===== config.mk =====
export PLATFORM = asap7
export DESIGN_NAME = mercury_tank
export DESIGN_NICKNAME = d
export VERILOG_FILES = /design/src/rtl/mercury_tank.sv
export SDC_FILE = /design/constraint.sdc
export NUM_CORES = 1
export LEC_CHECK = 0
export BUFFER_PORTS_ARGS = -buffer_cell BUFx2_ASAP7_75t_R
export CAP_MARGIN = 25
export CORE_MARGIN = 1
export CORE_UTILIZATION = 50
export CORNER = WC
export CTS_BUF_LIST = BUFx2_ASAP7_75t_R BUFx4_ASAP7_75t_R BUFx8_ASAP7_75t_R
export DETAILED_ROUTE_END_ITERATION = 7
export PLACE_DENSITY = 0.64
export RECOVER_POWER = 100
export SKIP_LAST_GASP = 1
export SYNTH_ARGS = -nofsm -noshare
export SYNTH_HDL_FRONTEND = slang
export SYNTH_SLANG_ARGS = --single-unit

===== constraint.sdc =====
# times in ps, capacitances in fF
create_clock -name clk -period 1800 [get_ports clk]
set_input_delay 90 -clock clk [delete_from_list [all_inputs] [get_ports clk]]
set_output_delay 90 -clock clk [all_outputs]
set_load 5 [all_outputs]

===== src/rtl/mercury_tank.sv =====
// mercury_tank: one EDSAC mercury delay-line tank modelled as a serial store.
// The stored word train recirculates one digit per clk. Per-tank gates from
// the Control Section write (t_in), clear (t_clr) or read (t_out) the digit
// that is currently passing the tank's read/write point.
// Optional feature: define MERCURY_TANK_DEBUG_EN to add a combinational
// parallel readback of one minor cycle (dbg_minor -> dbg_word).
module mercury_tank #(
  parameter int DIGITS = 18,
  parameter int MINORS = 32
) (
  input  logic              clk,
  input  logic              reset_neg,
  input  logic              sync,
  input  logic              mib,
  input  logic              t_in,
  input  logic              t_out,
  input  logic              t_clr,
`ifdef MERCURY_TANK_DEBUG_EN
  input  logic [4:0]        dbg_minor,
  output logic [DIGITS-1:0] dbg_word,
`endif
  output logic              mob,
  output logic [4:0]        pos_digit,
  output logic [4:0]        pos_minor,
  output logic              slip,
  output logic              slip_seen
);

  localparam int TANK_LEN = DIGITS * MINORS;
  localparam int PW       = $clog2(TANK_LEN);

  // Whole tank contents. Kept in flops rather than RAM because reset must
  // clear every bit at once.
  logic [TANK_LEN-1:0] store_reg;
  logic [TANK_LEN-1:0] store_next;

  logic [4:0]    digit_reg;
  logic [4:0]    digit_next;
  logic [4:0]    minor_reg;
  logic [4:0]    minor_next;
  logic          mob_reg;
  logic          mob_next;
  logic          slip_reg;
  logic          slip_next;
  logic          slip_seen_reg;
  logic          slip_seen_next;

  logic [PW-1:0] pos_lin;
  logic [PW-1:0] eff_pos;
  logic          old_bit;
  logic          new_bit;

  // Linear position; a sync pulse away from position 0 forces this clk to act as position 0
  always_comb begin
    pos_lin   = PW'(minor_reg) * PW'(DIGITS) + PW'(digit_reg);
    slip_next = sync && (pos_lin != '0);
    eff_pos   = slip_next ? '0 : pos_lin;
  end

  // Position counters: digit wraps into minor; a slip restarts the count just past position 0
  always_comb begin
    digit_next = digit_reg + 5'd1;
    minor_next = minor_reg;
    if (slip_next) begin
      digit_next = 5'd1;
      minor_next = 5'd0;
    end else if (digit_reg == 5'(DIGITS - 1)) begin
      digit_next = 5'd0;
      minor_next = (minor_reg == 5'(MINORS - 1)) ? 5'd0 : minor_reg + 5'd1;
    end
  end

  // Read the pre-write bit, then write it back, replaced or cleared (t_in wins over t_clr)
  always_comb begin
    old_bit             = store_reg[eff_pos];
    new_bit             = t_in ? mib : (t_clr ? 1'b0 : old_bit);
    mob_next            = t_out & old_bit;
    slip_seen_next      = slip_seen_reg | slip_next;
    store_next          = store_reg;
    store_next[eff_pos] = new_bit;
  end

  // State registers; asynchronous reset drops any in-flight write and clears the tank
  always_ff @(posedge clk or negedge reset_neg) begin
    if (!reset_neg) begin
      store_reg     <= '0;
      digit_reg     <= 5'd0;
      minor_reg     <= 5'd0;
      mob_reg       <= 1'b0;
      slip_reg      <= 1'b0;
      slip_seen_reg <= 1'b0;
    end else begin
      store_reg     <= store_next;
      digit_reg     <= digit_next;
      minor_reg     <= minor_next;
      mob_reg       <= mob_next;
      slip_reg      <= slip_next;
      slip_seen_reg <= slip_seen_next;
    end
  end

  assign mob       = mob_reg;
  assign pos_digit = digit_reg;
  assign pos_minor = minor_reg;
  assign slip      = slip_reg;
  assign slip_seen = slip_seen_reg;

`ifdef MERCURY_TANK_DEBUG_EN
  // Parallel readback taps the storage directly and never touches circulation.
  logic          dbg_valid;
  logic [PW-1:0] dbg_base;

  assign dbg_valid = (int'(dbg_minor) < MINORS);
  assign dbg_base  = dbg_valid ? PW'(dbg_minor) * PW'(DIGITS) : '0;

  for (genvar gi = 0; gi < DIGITS; gi++) begin : g_dbg
    assign dbg_word[gi] = dbg_valid & store_reg[dbg_base + PW'(gi)];
  end
`endif

endmodule


After elaboration in Yosys (flattened, before gate mapping)

Cells that the tools add are included.

Logic and storage cells: 33
Register bits: 589
Bits of input ports: 7

$lt $le $gt $ge: 2
Bitwise gates (word level): 2
Add/sub/neg operators: 3
Mux-type cells: 13
Multiply operators: 1
Reductions and logical operators: 4
Eq/ne operators: 2

Operators with widths:

| operator                                                                              | number |
|---|---|
| 576-bit bitwise mux                                                                   | 1 |
| 5-bit 2-to-1 mux                                                                      | 5 |
| 10-bit by 11-bit less-than comparator with 1-bit output (second input constant)       | 1 |
| 10-bit by 5-bit adder with 10-bit output                                              | 1 |
| 5-bit by 1-bit adder with 5-bit output (second input constant)                        | 2 |
| 1-bit binary-select mux with 10-bit select                                            | 1 |
| 1-bit demux with 10-bit select                                                        | 1 |
| 5-bit == test (second input constant)                                                 | 2 |
| 10-bit by 1-bit greater-or-equal comparator with 1-bit output (second input constant) | 1 |
| 10-bit 2-to-1 mux                                                                     | 1 |
| 10-bit nonzero test                                                                   | 1 |
| 5-bit by 4-bit multiplier with 9-bit output (second input constant)                   | 1 |
| 1-bit 2-to-1 mux                                                                      | 4 |
| 1-bit logical AND                                                                     | 2 |
| 2-bit nonzero test                                                                    | 1 |
| 1-bit bitwise AND                                                                     | 1 |
| 1-bit bitwise OR                                                                      | 1 |

Logic depth before layout (Yosys ltp)

Gate-level depths: netlist of the first run.

Depth in word-level cells: 10
Gate-level depth with buffers: 24

Worst setup path after synthesis of the first run

OpenSTA, ideal clock, no wires.

Path kind: reg2reg
From: reg minor_reg[0] (netlist: pos_minor[0])
To: reg store_reg[102]
Required time: 1766.0 ps
Cell stages (with the launch flop): 23
Setup time: 34.0 ps
Path slack: 565.3 ps
Arrival: 1200.7 ps
Cell sequence: DFFASRHQNx1 -> BUFx3 -> OR2x2 -> FAx1 -> XNOR2x2 -> XNOR2x2 -> NOR2x1 -> AND4x1 -> AND3x1 -> AO31x2 -> INVx2 -> BUFx4f -> OR3x1 -> BUFx3 -> OA33x2 -> AND4x1 -> OA211x2 -> OA33x2 -> OR3x1 -> AOI211x1 -> BUFx6f -> BUFx6f -> OA21x2

Word-level cells in the longest chain between the ends: 10
Elaborated cells between the ends (all ways): 15
Classes of those cells: 1 x add/sub; 1 x mul; 2 x order compare; 8 x mux; 3 x reduce/logical

RTL lines:

| element                                                                            | RTL line | RTL |
|---|---|---|
| start: declaration                                                                 | 39       | `logic [4:0] minor_reg;` |
| start signal: assignment                                                           | 95       | `minor_reg <= minor_next;` |
| 5-bit by 4-bit multiplier with 9-bit output (*)                                    | 55       | `pos_lin = PW'(minor_reg) * PW'(DIGITS) + PW'(digit_reg);` |
| 10-bit by 5-bit adder with 10-bit output (*)                                       | 55       |  |
| 10-bit nonzero test                                                                | 56       | `slip_next = sync && (pos_lin != '0);` |
| 1-bit logical AND                                                                  | 56       |  |
| 10-bit 2-to-1 mux (*)                                                              | 57       | `eff_pos = slip_next ? '0 : pos_lin;` |
| 1-bit binary-select mux with 10-bit select (tied with other cells)                 | 75       | `old_bit = store_reg[eff_pos];` |
| 1-bit 2-to-1 mux (not written as such) / 1-bit logical AND (equally long branches) | 75, 80   |  |
| 1-bit 2-to-1 mux (on tied branches)                                                | 76, 80   |  |
| 1-bit 2-to-1 mux / 1-bit demux with 10-bit select (equally long branches)          | 76, 80   |  |
| 576-bit bitwise mux (*)                                                            | 80       | `store_next[eff_pos] = new_bit;` |
| end signal: assignment                                                             | 93       | `store_reg <= store_next;` |
| end: declaration                                                                   | 34       | `logic [TANK_LEN-1:0] store_reg;` |

Mark *: on every way between the ends. The rest lies on a longest branch, timed or not. The select of a mux whose other input is x is not followed.
A chain may end at the register's enable or synchronous reset.

Worst setup path in the final report of the first run

From: reg minor_reg[0] (netlist: pos_minor[0])
To: reg store_reg[221]

Same word-level chain as after synthesis.

==> results of run 1 <==
power by group through the flow:
stage	Combinational (mW)	Sequential, mW	Clock (mW)
finish	0.306	0.278	0.266
global route	0.315	0.279	0.278
CTS	0.301	0.277	0.266
detailed placement	0.301	0.283	0
global placement	0.301	0.283	0
floorplan	0.275	0.282	0
path summary, 6_finish.rpt:
path | slack (ps) | end | depth (start not counted)
hold / removal | 39 | mob | 4
hold reg to reg | 83 | slip_seen | 1
setup reg to reg | 145 | store_reg[221] | 21
min in group asynchronous | 56 | store_reg[508] | 4
setup / recovery | 145 | store_reg[221] | 21
max in group asynchronous | 910 | store_reg[214] | 7
final cells by class:
| cell class | instances | area (um2) |
|---|---|---|
| clock inverters | 10 | 0.671 |
| clock buffers | 123 | 18.6 |
| tie cells | 589 | 25.8 |
| well taps | 306 | 8.92 |
| inverters | 49 | 2.25 |
| fillers | 5600 | 518 |
| multi-input cells | 2681 | 277 |
| repair buffers | 149 | 13.0 |
| flip-flops and latches | 589 | 223 |
critical path: stages, from the launching register on:
cell and delay [ps]:
DFFASRHQNx1 161, OR2x2 60, FAx1 52, XNOR2x2 70, XNOR2x2 82, NOR2x1 69
AND4x1 68, AND3x1 44, AO31x2 54, INVx1 93, BUFx2 154, OA21x2 76
OA33x2 69, AND5x1 42, AO32x1 50, OA211x2 58, OR2x2 40, OA21x2 42
AOI211x1 34, BUFx6f 51, BUFx6f 82, OA31x2 93
per-stage QoR:
step | setup slack, ps | area (um2) | util
finish | 145 | 569 | 0.524
floorplan | 565 | 572 | -
CTS | 274 | 569 | 0.524
global placement | 301 | 550 | 0.506
global route | 122 | 569 | 0.524
detailed placement | 280 | 550 | 0.506
routing by layer:
| metal | wire length [um] | track usage | vias to the layer above | part of all wire |
|---|---|---|---|---|
| M1 | - | - | 13787 | - |
| M6 | 0 | 0 | 0 | 0 |
| M4 | 2150 | 0.0433 | 216 | 0.14 |
| M5 | 261 | 0.0216 | 0 | 0.017 |
| M3 | 7490 | 0.293 | 3466 | 0.48 |
| M7 | 0 | 0 | - | 0 |
| M2 | 5550 | 0.369 | 24012 | 0.36 |
kinds of logic after synthesis:
| kind of cell | after synthesis | synth area share |
|---|---|---|
| flip-flops | 589 | 0.409 |
| buffers and inverters | 532 | 0.0840 |
| XOR/XNOR | 17 | 0.00499 |
| adder cells (fa/ha/maj) | 3 | 0.000854 |
| AND/OR/NAND/NOR | 1073 | 0.175 |
| AO/OA/AOI/OAI | 1588 | 0.326 |
| other | 1 | 0.0000801 |
placed cells by master (no fill, tap or decap), types with 46 or more instances in the layout:
| master | count |
|---|---|
| DFFASRHQNx1 | 589 |
| BUFx2 | 131 |
| OR3x1 | 576 |
| NAND2x1 | 58 |
| AO221x1 | 77 |
| TIEHIx1 | 589 |
| INVx1 | 46 |
| OAI21x1 | 597 |
| OA21x2 | 631 |
| AND2x2 | 94 |
| AO21x1 | 150 |
| AND3x1 | 126 |
| OR2x2 | 124 |
| BUFx8 | 94 |
==> results.md, run 1 <==
Outcome:
- The run finished, with violations left.
- The final reports fail on slew limit.

Timing:
- Setup repair after global routing left no endpoint under its margin.
- The relative slew slack is -0.804.
- The final hold violation count is 0.
- The time the final worst path needs with I/O delays and setup is 1655 ps.
- In the finished design, the share of the clock period the worst path needs comes to 0.919.
- Between clock sinks in the finished design, the worst skew comes to 11.3 ps.
- The transition time at the pin with the least slew margin is 577 ps.
- The number of max-slew violations in the final report is 614.
- For this run, the top clock speed supported by timing is 604 MHz.
- The sum of negative setup slack is 0 ps.
- The count of final setup violators is 0.
- The tightest hold margin is 38.7 ps.

Die:
- Pin placement for this block handled 20 I/O pins.
- In this run the standard cell core region covers 1090 um2.
- The die is 35.0 um tall.
- The chip width is 35.0 um.
- In this run the core area contains 122 standard-cell rows.
- The initial utilization of the core area, before any placement, comes to 0.502.
- The die covers 1230 um2.

Power:
- The maximum vdd drop is 0.000905 V.
- In this run the power spent charging and discharging nets is 0.330 mW.
- The sequential group share of total power is 0.327.
- For this design the static power due to leakage is 6470 nW.
- The power density normalized to cell area is 1490 nW/um2.
- The internal power of the cells totals 0.514 mW.
- The power share of the combinational group is 0.360.
- Of the total power, the share spent switching nets is 0.388.
- The relative contribution of the clock network to total power is 0.313.
- The total design power is 0.850 mW.

Global route:
- The via count of the first global-routing pass is 34039.
- Entering global routing, the biggest net connects 100 pins.
- The first global-routing pass estimated 22300 um of wire.
- For this run the aggregate overflow at the end of global routing stands at 0.
- For this run, the total global-route usage over all layers was measured as 0.148.

Setup path:
- STA puts the critical path data arrival time at 1756 ps.
- Tracing the worst setup path back leads to its startpoint at pos_minor[0].
- The worst setup path is captured at a flop.
- The critical path class is flop to flop.
- The critical-path maximum fanout is 97.
- The startpoint identified for the worst register-to-register timing path is pos_minor[0].
- For the worst setup path, the data required time is 1901 ps.
- The worst setup path is launched from a flop.

Logic synthesis:
- The commonest cells after synthesis are OA21x2 (631), OAI21x1 (597), DFFASRHQNx1 (589), OR3x1 (576), BUFx2 (402).
- The top cell type by total area after synthesis is DFFASRHQNx1.
- For this run, the number of Yosys warnings is 1.
- The synthesized netlist contains 46 unique library cells.
- The post-synthesis instance total is 3803.
- Of the post-synthesis cell area, the dominant cell type holds 0.409.
- By instance count, the leading cell after synthesis is OA21x2.
- Ranked by total cell area, the synthesized netlist is headed by DFFASRHQNx1 (41%), OAI21x1 (13%), OA21x2 (12%), OR3x1 (9.2%), BUFx2 (5.4%).
- The cell area that synthesis handed to floorplanning was 546 um2.
- For this run, asynchronously set or reset flops after synthesis account for 1.00.
- For this run, the register share of the synthesized area comes to 0.409.
- The top flip-flop cell by instance count after synthesis is DFFASRHQNx1.
- The count of state elements after synthesis is 589.
- The mean area per synthesized cell is 0.144 um2.

Clock network:
- The later pin in the worst-skew pair is clocked with a latency of 139 ps.
- After clock tree synthesis, the flow added hold-fix buffers numbering 4.
- The root buffer cell is BUFx8.
- The clock tree buffer depth is 3.
- In this run the post-CTS setup repair buffer count came out at 0.
- The clock transition at the registers of the reported paths is 21 ps.
- In this run the number of H-tree levels came out at 3.
- The number of clock sinks is 589.
- TritonCTS built the clock tree.
- The number of clock buffers inserted by TritonCTS is 77.

Finish:
- The finished layout holds 4496 standard cells, fillers aside.
- The area added between synthesis and finish is 4.25%.
- The repair_antennas step left the layout with diodes totalling 0.
- The register with the most flip-flops in the layout has 576 of them.
- Of the cells placed in the final design, the portion with a size suffix greater than 1 is 0.295.
- After the last flow step, the layout net total stands at 4144.

Placed design:
- Routability-driven placement finished with a final weighted congestion of 0.584.
- Detailed placement ended at an HPWL of 8960 um.
- Including well taps, the total number of placed cells is 4357.
- The count of buffers added on input and output ports is 19.

Drt:
- The pre-antenna-repair detailed-routing pass consisted of 4 iterations.
- Once detail routing completed, the nets flagged for antenna violations numbered 0.
- The final wirelength is 15500 um.
- Using the TritonRoute via totals, the vias-per-cell ratio works out to 9.23.
- The detailed router's first-iteration violation count is 1238.
- Dividing the detail-routed wire length by the instance count gives 3.44 um.
- The final route contains 41481 vias.
- In the routed design, unresolved DRC markers number 0.

Worst hold path:
- The tightest min-delay check is of the input port to flop type.
- The worst hold path begins at t_out.

Job:
- Max-cap violations in this run came to 0.
Note: power is estimated with default switching activity, not from simulation.
==> inputs of run 2 (changes only) <==
--- a/config.mk
+++ b/config.mk
@@ -5,6 +5,7 @@
 export SDC_FILE = /design/constraint.sdc
 export NUM_CORES = 1
 export LEC_CHECK = 0
+export ABC_AREA = 1
 export BUFFER_PORTS_ARGS = -buffer_cell BUFx2_ASAP7_75t_R
 export CAP_MARGIN = 25
 export CORE_MARGIN = 1
==> constraint.sdc (replaced) <==
# times in ps, capacitances in fF
create_clock -name clk -period 2010 [get_ports clk]
set_input_delay 100.5 -clock clk [delete_from_list [all_inputs] [get_ports clk]]
set_output_delay 100.5 -clock clk [all_outputs]
set_load 5 [all_outputs]
==> results.md, run 2 <==
Outcome:
- The run finished, with violations left.
- The final reports fail on slew limit.

Setup path:
- The critical path class is flop to flop.
- The slowest stage of the critical path belongs to the cell BUFx2.
- The largest single stage delay on the critical path is 218 ps.
- The worst path buffer plus inverter count is 6.
- The worst setup path is captured at a flop.
- The critical path's top delay family is buffers and inverters.
- The data arrival at the endpoint of the critical path is 1933 ps.
- The required time reported for the critical path endpoint is 2132 ps.
- The worst setup path is launched from a flop.
- Of all nets on the critical path, the largest fanout is 65.
- The most numerous cell on the critical path is AOI21x1.

Clock network:
- The count of H-tree levels built during CTS is 3.
- At the later pin of the worst-skew pair, clock insertion delay measures 140 ps.
- The clock transition at the registers of the reported paths is 22 ps.
- The number of clock buffers inserted by TritonCTS is 79.
- The clock tree buffer depth is 3.
- TritonCTS built the clock tree.
- Post-CTS repair changed the size of 0 cells.
- The root buffer cell is BUFx8.
- The number of clock sinks is 589.

Logic synthesis:
- The share of synthesized registers carrying an async set or reset is 1.00.
- The count of different cell masters after synthesis is 42.
- The count of state elements after synthesis is 589.
- The top cell type by total area after synthesis is DFFASRHQNx1.
- In the post-synthesis netlist, the biggest area contributors are DFFASRHQNx1 (40%), AOI21x1 (14%), OA21x2 (9.4%), AND2x2 (8.7%), NOR2x1 (4.1%).
- Sorting the synthesized cells by how often they occur yields AOI21x1 (694), DFFASRHQNx1 (589), AND2x2 (562), OA21x2 (521), BUFx2 (279).
- The number of synthesis warnings is 1.
- The average instance in the mapped netlist occupies 0.143 um2.
- By instance count, the leading cell after synthesis is AOI21x1.
- The cell area that synthesis handed to floorplanning was 564 um2.
- In the synthesized netlist the dominant register cell turns out to be DFFASRHQNx1.
- The share of the Yosys chip area taken by registers is 0.396.
- In the synthesized netlist, the number of instances is 3943.
- The top cell type's share of synthesized area is 0.396.

Global route:
- Across every metal layer, demand over resource in global routing totals 0.157.
- The first global-routing pass estimated 23800 um of wire.
- After global routing the overflow that remains totals 0.
- The via count of the first global-routing pass is 34827.
- Entering global routing, the biggest net connects 75 pins.

Finish:
- Once layout is complete, the utilization of the core stands at 0.527.
- The register with the most flip-flops in the layout has 576 of them.
- Of the cells placed in the final design, the portion with a size suffix greater than 1 is 0.320.
- The area added between synthesis and finish is 4.82%.
- The number of antenna diodes in the final layout is 0.
- The library cells used most frequently in the layout, excluding fill and tap cells, are AOI21x1 (694), DFFASRHQNx1 (589), TIEHIx1 (589).
- Leaving out fill and tap cells, the most frequent cell in the layout is AOI21x1.
- The net count of the finished layout is 4400.

Power:
- The leakage dissipation is 7050 nW.
- Across the VDD grid, the largest voltage drop is 0.000870 V.
- Power spread over the standard cell area amounts to 1370 nW/um2.

Die:
- The starting utilization of the core area is 0.503.
- The core region is 1120 um2.
- The overall die height is 35.6 um.
- The total I/O pin count is 20.
- The die covers 1270 um2.
- The die is 35.6 um wide.
- The number of standard-cell rows in the floorplan is 124.

Timing:
- Setup repair after global routing left no endpoint under its margin.
- The count of final setup violators is 0.
- The least setup slack across all paths after layout is 199 ps.
- Static timing analysis puts the maximum clock frequency at 552 MHz.
- The number of max-slew violations in the final report came to 723.
- For the pin with the worst max-slew slack, the measured transition is 503 ps.
- Adding up every negative setup slack in the final design gives 0 ps.
- The final period utilization is 0.901.
- The final hold violation count is 0.
- Headroom to the max-slew limit came out at -0.572.
- The worst clock skew is 12.0 ps.
- After layout, the minimum clock period comes to 1811 ps.

Drt:
- After detailed routing, the number of remaining DRC violations is 0.
- The detailed-routed wire length on M4 is 2270 um.
- For this block, wires on M2 add up to 5840 um.
- The first TritonRoute pass finished after 4 iterations.
- Across all layers, the routed design uses 41758 vias.
- The count of nets left with antenna violations after detail routing is 0.
- In the routed layout, each cell is associated on average with a via count of 8.79.
- Summed over all nets, wire length on M3 after detailed routing comes to 8350 um.
- The final wirelength is 16800 um.
- The detailed router's first-iteration violation count is 841.
- After detailed routing, the average wire length per cell comes to 3.53 um.

Placed design:
- The worst-case setup slack after placement is 426 ps.
- The wire-length estimate of the detail-placed layout is 10100 um.
- Input and output buffers added on the ports amount to 19.
- At the end of routability-driven placement, the weighted congestion stood at 0.606.

Job:
- The tool flagged a number of max-cap violations equal to 0.

Worst hold path:
- The worst hold path belongs to the class input port to flop.
run 2: final cells by class:
| type | instances | area, um2 |
|---|---|---|
| fillers | 6097 | 531 |
| clock buffers | 126 | 19.7 |
| inverters | 171 | 8.11 |
| repair buffers | 152 | 12.3 |
| well taps | 311 | 9.07 |
| flip-flops and latches | 589 | 223 |
| multi-input cells | 2810 | 293 |
| clock inverters | 4 | 0.277 |
| tie cells | 589 | 25.8 |
run 2: worst min-delay path, cell delays in order:
cell and delay (ps):
BUFx2 23, BUFx2 30, AND2x2 34
run 2: layer usage:
metal,global-route usage,share of wire,up-vias
M1,-,-,13569
M2,0.381,0.35,24433
M3,0.323,0.50,3495
M4,0.0413,0.14,259
M5,0.0205,0.018,2
M6,0,0.00018,0
M7,0,0,-
run 2: cells by family after synthesis:
logic type | after synthesis | share of synthesized area
adder cells (fa/ha/maj) | 1 | 0.000362
AO/OA/AOI/OAI | 1655 | 0.329
flip-flops | 589 | 0.396
other | 1 | 0.0000775
XOR/XNOR | 21 | 0.00610
buffers and inverters | 543 | 0.0850
AND/OR/NAND/NOR | 1133 | 0.183
run 2: power breakdown:
part	internal, mW	total (mW)	switching (mW)	leakage, nW
Combinational	0.0873	0.325	0.233	4980
Sequential	0.232	0.238	0.00398	1710
Clock	0.144	0.248	0.104	366
Total	0.463	0.811	0.341	7050
run 2: worst paths after layout:
kind | start | cells past startpoint | slack [ps] | end
min | t_out | 3 | 30 | mob
max reg2reg | pos_minor[0] | 27 | 199 | store_reg[410]
min in group asynchronous | reset_neg | 3 | 53 | store_reg[425]
max | pos_minor[0] | 27 | 199 | store_reg[410]
max in group asynchronous | reset_neg | 6 | 1144 | store_reg[535]
min reg2reg | slip_seen | 1 | 84 | slip_seen
run 2: timing repair:
action | in CTS | in global routing
setup buffers | 0 | 0
endpoints found under the hold margin | 46 | 0
hold buffers | 4 | 0
run 2: stage by stage:
step	instances	area (um2)	total power, mW	hold WS [ps]
final	4752	591	0.811	30.5
after global routing	4752	591	0.829	21.7
after CTS	4752	592	0.803	8.12
after detailed placement	4618	572	0.560	83.5
after global placement	4617	572	0.560	82.8
after floorplan	4531	590	0.541	72.3
==> inputs of run 3 (changes only) <==
--- a/config.mk
+++ b/config.mk
@@ -9,11 +9,11 @@
 export BUFFER_PORTS_ARGS = -buffer_cell BUFx2_ASAP7_75t_R
 export CAP_MARGIN = 25
 export CORE_MARGIN = 1
-export CORE_UTILIZATION = 50
+export CORE_UTILIZATION = 60
 export CORNER = WC
 export CTS_BUF_LIST = BUFx2_ASAP7_75t_R BUFx4_ASAP7_75t_R BUFx8_ASAP7_75t_R
 export DETAILED_ROUTE_END_ITERATION = 7
-export PLACE_DENSITY = 0.64
+export PLACE_DENSITY = 0.74
 export RECOVER_POWER = 100
 export SKIP_LAST_GASP = 1
 export SYNTH_ARGS = -nofsm -noshare
==> results.md, run 3 (same netlist as run 2, synthesis figures left out) <==
Outcome:
- The run finished, with violations left.
- The final reports fail on slew limit.

Clock network:
- The tree is rooted in a BUFx8.
- The clock transition at the registers of the reported paths is 23 ps.
- The count of H-tree levels built during CTS is 3.
- The clock tree buffer depth is 3.
- The number of clock buffers inserted by TritonCTS is 78.
- TritonCTS built the clock tree.
- Clock tree synthesis found a total of 589 sinks.
- The number of cells upsized or downsized after cts is 0.
- The number of post-CTS setup repair buffers is 0.
- At the later pin of the worst-skew pair, clock insertion delay measures 139 ps.

Drt:
- The number of search-and-repair iterations in the first detailed-routing pass is 4.
- The total via count after detailed routing is 41378.
- The final wirelength is 15700 um.
- In this run the remaining antenna-violating nets after routing total 0.
- The wire length per cell is 3.32 um.
- The first routing iteration left 847 violations.
- The via-per-instance ratio is 8.77.
- For this run, design rule violations remaining after detail routing come to 0.

Timing:
- The count of final setup violators is 0.
- The time the final worst path needs with I/O delays and setup is 1773 ps.
- For the pin with the worst max-slew slack, the measured transition is 640 ps.
- Static timing analysis puts the maximum clock frequency at 564 MHz.
- The worst clock skew is 11.8 ps.
- Setup repair after global routing left no endpoint under its margin.
- The final hold violation count was 0.
- The number of max-slew violations in the final report is 544.
- After routing, the total negative slack on setup checks comes to 0 ps.
- Of the available clock period, the critical path in the final layout requires 0.882.
- The worst pin sits at a relative slew slack of -1.00.
- The least setup slack across all paths after layout is 237 ps.

Die:
- The overall die height is 32.7 um.
- In this run the count of I/O pins placed on the die edge is 20.
- The die covers 1070 um2.
- The chip width is 32.7 um.
- The initial utilization of the core area, before any placement, comes to 0.604.
- The floorplan step defined a core boundary enclosing 934 um2.
- After floorplanning, the core was divided into 113 placement rows.

Placed design:
- Before CTS, the worst setup slack after placement is 438 ps.
- The total cell area at the placement stage is 570 um2.
- The placer congestion estimate is 0.619.
- The placed instance count is 4580.
- The number of buffers inserted by port buffering is 19.
- The wire-length estimate of the detail-placed layout is 9400 um.

Setup path:
- Of all nets on the critical path, the largest fanout is 63.
- The startpoint identified for the worst register-to-register timing path is pos_digit[0].
- The most critical setup path has its startpoint at pos_digit[0].
- The element type at the critical path end is a flop.
- The required time reported for the critical path endpoint is 2128 ps.
- Data arrives at the worst endpoint at 1892 ps.
- The critical path class is flop to flop.
- The worst setup path is launched from a flop.

Finish:
- In the layout the commonest cells are AOI21x1 (694), DFFASRHQNx1 (589), TIEHIx1 (589).
- The register with the most flip-flops in the layout has 576 of them.
- The footprint of the multi-input gates is 293 um2.
- For this run, the share of the core covered by cells in the final layout is 0.631.
- The area added between synthesis and finish is 4.44%.
- The antenna diode count is 0.
- The final instance area is 589 um2.
- The post-layout instance count excluding filler cells is 4717.
- In the final layout, the share of cells above drive strength 1 is 0.319.
- The library cell used most frequently in the layout, excluding fill and tap cells, is AOI21x1.
- The storage element area is 223 um2.
- The count of nets after finishing is 4390.
- The fill cell instance count of the final layout is 5124.

Power:
- The maximum vdd drop is 0.000859 V.
- The power density normalized to cell area is 1360 nW/um2.
- The leakage dissipation is 7010 nW.

Worst hold path:
- The worst min-delay path startpoint is t_out.
- In this run the worst hold path is classified as input port to flop.

Global route:
- The first global-routing pass estimated 22600 um of wire.
- In the global route stage, overall resource usage came out at 0.174.
- The via count of the first global-routing pass came to 35089.
- The remaining global-route overflow is 0.
- Entering global routing, the biggest net connects 85 pins.

Job:
- The tool flagged a number of max-cap violations equal to 0.
run 3: changes by cell type in the layout (fill, tap and decap cells not counted):
cell	before	now
BUFx6f	6	7
INVx4	4	2
INVx3	1	4
INVx1	143	145
BUFx3	14	12
INVx2	24	26
NOR2x1	266	267
BUFx5	13	9
BUFx8	103	98
BUFx2	142	140
NOR2x2	2	1
run 3: timing repair:
item	CTS	global route
hold buffers	3	0
setup endpoints to repair	0	0
endpoints found under the hold margin	46	0
run 3: final timing paths:
kind	to	cells after the start	slack, ps
setup / recovery	store_reg[485]	26	237
hold / removal	mob	2	15
setup reg to reg	store_reg[485]	26	237
hold reg to reg	slip_seen	1	84
max in group asynchronous	store_reg[110]	5	1176
min in group asynchronous	store_reg[252]	3	93
run 3: critical path, cell delays in order (launching register included):
cell and delay [ps]:
DFFASRHQNx1 157, INVx1 316, NOR3x1 132, NAND2x1 50
AOI21x1 29, NAND2x2 19, NOR2x1 25, NAND2x1 27
OAI21x1 47, BUFx2 103, NAND2x2 124, BUFx6f 99
NOR2x1 40, AOI21x1 26, AOI21x1 21, NAND2x1 26
OAI21x1 22, OAI21x1 21, NAND2x1 21, NOR2x1 30
NAND2x1 20, AOI21x1 21, AOI21x1 22, AOI21x1 48
BUFx2 68, BUFx5 111, AOI21x1 40
run 3: area by class of cell:
class	instances	area share
Clock buffer	123	0.0322
Clock inverter	9	0.000990
Inverter	171	0.0137
Multi-Input combinational cell	2810	0.497
Sequential cell	589	0.379
Tap cell	283	0.0140
Tie cell	589	0.0437
Timing Repair Buffer	143	0.0195
run 3: through the flow:
step	hold slack (ps)	total power, mW
6_report	15.5	0.802
5_1_grt	3.40	0.820
4_1_cts	6.32	0.792
3_5_place_dp	83.8	0.556
3_3_place_gp	83.1	0.556
2_1_floorplan	72.3	0.541
run 3: power breakdown:
part | switching [mW] | internal [mW] | total (mW)
clock | 0.102 | 0.139 | 0.241
combinational | 0.231 | 0.0868 | 0.323
sequential | 0.00436 | 0.232 | 0.238
total | 0.338 | 0.458 | 0.802
run 3: metal layers:
| layer | up-vias | routed length (um) | track usage | share of wire |
|---|---|---|---|---|
| M1 | 13552 | - | - | - |
| M2 | 23385 | 4920 | 0.410 | 0.31 |
| M3 | 4067 | 7700 | 0.353 | 0.49 |
| M4 | 356 | 2680 | 0.0671 | 0.17 |
| M5 | 16 | 349 | 0.0257 | 0.022 |
| M6 | 2 | 10 | 0 | 0.00064 |
| M7 | - | 1 | 0 | 0.000064 |
